===== src/rtl/pipe_pkg.sv =====
// Shared definitions for pipeline stage registers: the stage occupancy
// encoding and the NOP payload every stage instance agrees on.
package pipe_pkg;

    typedef enum logic [1:0] {
        ST_EMPTY = 2'd0,
        ST_ONE   = 2'd1,
        ST_TWO   = 2'd2
    } stage_state_t;

    localparam int          MAX_DATA_W     = 64;
    localparam logic [63:0] DEFAULT_BUBBLE = 64'h0;

endpackage


===== src/rtl/pipe_sat_counter.sv =====
// Saturating up-counter used for the per-stage performance counters.
module pipe_sat_counter #(
    parameter int CNT_W = 16
) (
    input  logic             clk,
    input  logic             reset,
    input  logic             inc,
    output logic [CNT_W-1:0] value
);

    // Count up on inc, stick at all-ones, clear only on reset.
    always_ff @(posedge clk) begin
        if (reset) begin
            value <= '0;
        end else if (inc && (value != {CNT_W{1'b1}})) begin
            value <= value + 1'b1;
        end
    end

endmodule


===== src/rtl/pipe_skid_stage.sv =====
// Pipeline stage register with a 2-entry skid buffer, bubble-inserting
// flush, global freeze and saturating stall/flush counters.
module pipe_skid_stage
    import pipe_pkg::*;
#(
    parameter int                DATA_W     = 64,
    parameter logic [DATA_W-1:0] BUBBLE_VAL = DATA_W'(DEFAULT_BUBBLE),
    parameter int                CNT_W      = 16
) (
    input  logic              clk,
    input  logic              reset,
    input  logic              in_valid,
    output logic              in_ready,
    input  logic [DATA_W-1:0] in_data,
    output logic              out_valid,
    input  logic              out_ready,
    output logic [DATA_W-1:0] out_data,
    input  logic              flush,
    input  logic              freeze,
    output logic [CNT_W-1:0]  stall_cnt,
    output logic [CNT_W-1:0]  flush_cnt
);

    stage_state_t      state, state_nxt;
    logic [DATA_W-1:0] main_data, main_nxt;
    logic [DATA_W-1:0] skid_data, skid_nxt;
    logic              main_valid;
    logic              accept;
    logic              drain;
    logic              stall_inc;
    logic              flush_inc;

    // Handshake decode depends only on registered state and freeze.
    always_comb begin
        main_valid = (state != ST_EMPTY);
        in_ready   = (state != ST_TWO) && !freeze;
        out_valid  = main_valid && !freeze;
        out_data   = main_valid ? main_data : BUBBLE_VAL;
        accept     = in_valid && in_ready;
        drain      = out_valid && out_ready;
        stall_inc  = in_valid && !in_ready;
        flush_inc  = flush && ((state == ST_TWO) ||
                               ((state == ST_ONE) && !drain) ||
                               accept);
    end

    // Next-state and storage update; flush beats freeze beats normal flow.
    always_comb begin
        state_nxt = state;
        main_nxt  = main_data;
        skid_nxt  = skid_data;
        if (flush) begin
            state_nxt = ST_EMPTY;
            main_nxt  = BUBBLE_VAL;
            skid_nxt  = BUBBLE_VAL;
        end else if (!freeze) begin
            case (state)
                ST_EMPTY: begin
                    if (accept) begin
                        state_nxt = ST_ONE;
                        main_nxt  = in_data;
                    end
                end
                ST_ONE: begin
                    if (accept && drain) begin
                        main_nxt = in_data;
                    end else if (accept) begin
                        state_nxt = ST_TWO;
                        skid_nxt  = in_data;
                    end else if (drain) begin
                        state_nxt = ST_EMPTY;
                        main_nxt  = BUBBLE_VAL;
                    end
                end
                ST_TWO: begin
                    if (drain) begin
                        state_nxt = ST_ONE;
                        main_nxt  = skid_data;
                    end
                end
                default: begin
                    state_nxt = ST_EMPTY;
                    main_nxt  = BUBBLE_VAL;
                    skid_nxt  = BUBBLE_VAL;
                end
            endcase
        end
    end

    // State and payload registers.
    always_ff @(posedge clk) begin
        if (reset) begin
            state     <= ST_EMPTY;
            main_data <= BUBBLE_VAL;
            skid_data <= BUBBLE_VAL;
        end else begin
            state     <= state_nxt;
            main_data <= main_nxt;
            skid_data <= skid_nxt;
        end
    end

    pipe_sat_counter #(.CNT_W(CNT_W)) u_stall_cnt (
        .clk   (clk),
        .reset (reset),
        .inc   (stall_inc),
        .value (stall_cnt)
    );

    pipe_sat_counter #(.CNT_W(CNT_W)) u_flush_cnt (
        .clk   (clk),
        .reset (reset),
        .inc   (flush_inc),
        .value (flush_cnt)
    );

endmodule


===== config.mk =====
export PLATFORM = asap7
export DESIGN_NAME = pipe_skid_stage
export DESIGN_NICKNAME = d
export VERILOG_FILES = /design/src/rtl/pipe_pkg.sv /design/src/rtl/pipe_sat_counter.sv /design/src/rtl/pipe_skid_stage.sv
export SDC_FILE = /design/constraint.sdc
export NUM_CORES = 1
export LEC_CHECK = 0
export BUFFER_PORTS_ARGS = -buffer_cell BUFx2_ASAP7_75t_R
export CAP_MARGIN = 5
export CORE_ASPECT_RATIO = 1.2
export CORE_UTILIZATION = 35
export CORNER = TC
export CTS_BUF_LIST = BUFx8_ASAP7_75t_R BUFx16f_ASAP7_75t_R
export CTS_CLUSTER_DIAMETER = 40
export DETAILED_ROUTE_END_ITERATION = 10
export PLACE_DENSITY = 0.63
export SYNTH_ARGS = -nofsm -noshare
export SYNTH_HDL_FRONTEND = slang
export SYNTH_HIERARCHICAL = 1
export SYNTH_MINIMUM_KEEP_SIZE = 0
export SYNTH_SLANG_ARGS = --single-unit

===== constraint.sdc =====
# times in ps, capacitances in fF
create_clock -name clk -period 514 [get_ports clk]
set_clock_uncertainty 10 [all_clocks]
set_input_delay 102.8 -clock clk [delete_from_list [all_inputs] [get_ports clk]]
set_output_delay 102.8 -clock clk [all_outputs]
set_load 1 [all_outputs]

==> results.py <==
metrics = {
    "routing": {
        "drcViolationCount": 0,
        "drt_iter0_markers": 327,
        "totalWireLength_um": 3330,
        "dr.pass1.iters": 4,
        "routedWlPerCell_um": 2.44,
        "via_per_inst": 7.58,
        "num_vias": 10333,
        "antenna_left": 0,
    },
    "placed_design": {
        "dp_hpwl_um": 2110,
        "place_area_sq_um": 145,
        "io_buffers": 167,
        "place_congestion": 0.548,
    },
    "global_route": {
        "m3_usage_pct": 17.6,
        "grt_start_max_net_pins": 74,
        "grt_pass1_vias": 9604,
        "grtUsageTotal_pct": 8.41,
        "grt_overflow": 0,
        "grt_first_pass_wirelength_um": 5070,
        "use_m2_pct": 18.2,
        "busiest_layer": "M2",
        "grt_use_m4_pct": 2.13,
    },
    "yosys": {
        "yosys.area.top_type": "DFFHQNx1",
        "synthArstFlopShare_pct": 0,
        "synth.area.top_cells": "DFFHQNx1 35%, OA21x2 9.9%, AO221x1 6.9%, AND5x1 5.8%, NOR2x1 5.7%",
        "synth.cell_area_sq_um": 136,
        "ys_ff_latch": 162,
        "synth_flop_cell": "DFFHQNx1",
        "ys_types": 30,
        "synth_top_area_share_pct": 34.7,
        "synth.avg_cell_area_sq_um": 0.123,
        "seq_area_frac_synth_pct": 34.7,
        "synth_nets": 1177,
        "yosysMostFrequentCell": "DFFHQNx1",
        "synth_cells": 1107,
        "yosys-top-cells-count": "162 x DFFHQNx1, 161 x INVx1, 132 x OA21x2, 94 x BUFx2, 89 x NOR2x1",
        "synth_warnings": 34,
    },
    "layout": {
        "finalNetCount": 1262,
        "syn_to_final_growth_pct": 12.0,
        "regArea_sq_um": 47.3,
        "multi_input_area_sq_um": 71.7,
        "antenna_cells": 0,
        "fin_area_sq_um": 152,
        "drive_gt1_share_pct": 39.0,
        "fill_cells": 1939,
        "fin_util_pct": 39.8,
    },
    "setup_path": {
        "reg2reg_to": "u_flush_cnt/value[14]",
        "cpLargestDelayFamily": "flip-flops",
        "critPathMaxStageDelay_ps": 104,
        "worst_ep_required_time_ps": 401,
        "rr_startpoint": "state[1]",
        "cp_cell_sequence": "AND2x2 > BUFx3 > NOR2x1 > BUFx2",
        "crit_path_end_kind": "output pin",
        "crit_buf_inv": 2,
        "critPathKind": "reg -> out",
        "cp_max_fo": 30,
        "reg2reg_slack_ps": 97,
        "r2r_cells": 8,
        "start_kind": "register",
        "critPathSlowestCell": "DFFHQNx3",
        "arrival_ps": 366,
    },
    "power": {
        "clkPwrFrac_pct": 48.4,
        "ir_drop_v": 0.00275,
        "swShare_pct": 24.3,
        "p_comb_share_pct": 8.8,
        "switchingPower_uw": 221,
        "p_seq_share_pct": 42.8,
        "p_int_uw": 689,
        "power_density_mw_per_mm2": 5980,
        "total_leakage_power_nw": 143,
    },
    "run": {
        "cap_violations": 0,
    },
    "clock_tree": {
        "clock_sinks": 162,
        "cts_setup_buffers": 0,
        "insertion_delay_ps": 78,
        "cts_tree": "done",
        "h-tree-depth": 4,
        "cts_hold_buf": 0,
        "clockBufferDepth": 2,
        "cts-resized-gates": 0,
        "cts.clk_slew.worst_paths_ps": 13,
        "cts_made_buffers": 17,
        "root_buffer": "BUFx8",
    },
    "sta": {
        "hold_viol": 0,
        "rsz0062_at_grt": "false",
        "setup_tns_ps": 0,
        "finalCriticalPeriod_ps": 479,
        "worst_slew_pin_slew_ps": 230,
        "drv_slew": 0,
        "final.period_utilization_pct": 93.2,
        "fmax_ghz": 2.09,
        "maxSlewHeadroom_pct": 28.0,
        "setup_viol": 0,
    },
    "hold_path": {
        "holdCritStartpoint": "u_flush_cnt/value[15]",
        "holdPathStages": 3,
        "hold_path_end": "u_flush_cnt/value[15]",
        "hp-class": "reg -> reg",
    },
    "outcome": {
        "outcome": "finished clean",
    },
    "floorplan": {
        "die_w_um": 20.0,
        "die_y_um": 23.6,
        "rows": 79,
        "initial_utilization_pct": 35.6,
        "ios": 168,
        "core_sq_um": 382,
        "dieArea_sq_um": 472,
    },
}
[cells in the final DEF (no fill, tap or decap), drive strengths merged]
| cell type | n |
|---|---|
| BUF | 210 |
| NOR2 | 107 |
| AO221 | 64 |
| AO32 | 1 |
| OR2 | 1 |
| XNOR2 | 27 |
| AO21 | 70 |
| OR3 | 5 |
| AND5 | 68 |
| OA211 | 65 |
| NAND2 | 64 |
| AOI21 | 7 |
| AND4 | 15 |
| AND3 | 13 |
| INV | 173 |
| AOI22 | 1 |
| OR5 | 2 |
| NOR3 | 4 |
| OA21 | 132 |
| AND2 | 8 |
| OR4 | 6 |
| DFFHQN | 162 |
[flip-flops by register name, indices dropped and copies added, names as in the netlist]
name and cells:
state 2, u_stall_cnt/value 16, u_flush_cnt/value 16, main_data 64
skid_data 64
[cell families (layout without fill, tap and decap cells)]
| family | Yosys count | count (layout) | synth area share, % |
|---|---|---|---|
| compound gates | 340 | 340 | 27.6 |
| simple gates | 293 | 293 | 21.7 |
| buf+inv | 285 | 383 | 12.6 |
| flops | 162 | 162 | 34.7 |
| xor+xnor | 27 | 27 | 3.38 |
[layer usage]
metal	part of all wire, %	wire (um)	vias to the layer above
M5	4.2	139	0
M1	-	-	3998
M4	7.8	258	124
M3	50	1680	607
M2	38	1250	5604
M7	0	0	-
M6	0	0	0
[stage by stage]
step / setup slack, ps / instances / power, mW / hold slack (ps)
floorplan: 100 / 1107 / 0.464 / 58.5
global placement: 73.9 / 1331 / 0.480 / 57.9
detailed placement: 74.9 / 1331 / 0.480 / 58.7
CTS: 20.8 / 1363 / 0.914 / 51.3
global route: 12.2 / 1363 / 0.931 / 55.3
finish: 35.0 / 1363 / 0.910 / 58.5
[worst max-delay path by stage]
stage | from | end | slack [ps] | depth (start not counted)
floorplan | freeze | u_flush_cnt/value[14] | 100 | 10
global placement | freeze | main_data[51] | 74 | 5
detailed placement | freeze | main_data[53] | 75 | 5
CTS | state[1] | out_data[19] | 21 | 4
global route | state[1] | out_data[19] | 12 | 4
finish | state[1] | out_data[19] | 35 | 4
[power by group through the flow]
stage	clock network, mW	logic [mW]	registers (mW)
2_1_floorplan	0	0.0647	0.399
3_3_place_gp	0	0.0799	0.400
3_5_place_dp	0	0.0801	0.400
4_1_cts	0.444	0.0803	0.390
5_1_grt	0.457	0.0842	0.389
6_report	0.440	0.0803	0.390
[tightest hold or removal path, delay by kind of cell (launching register included)]
kind | cells | cell delay (ps)
compound gates | 1 | 9
flops | 1 | 51
simple gates | 1 | 9
buf+inv | 1 | 12
[cell type report]
class / instances / area share [%]
Timing Repair Buffer: 187 / 9.35
Inverter: 164 / 4.75
Clock buffer: 23 / 4.37
Tap cell: 158 / 3.03
Sequential cell: 162 / 31.1
Multi-Input combinational cell: 660 / 47.1
Clock inverter: 9 / 0.364
No activity file was read; power rests on OpenSTA's default activity.
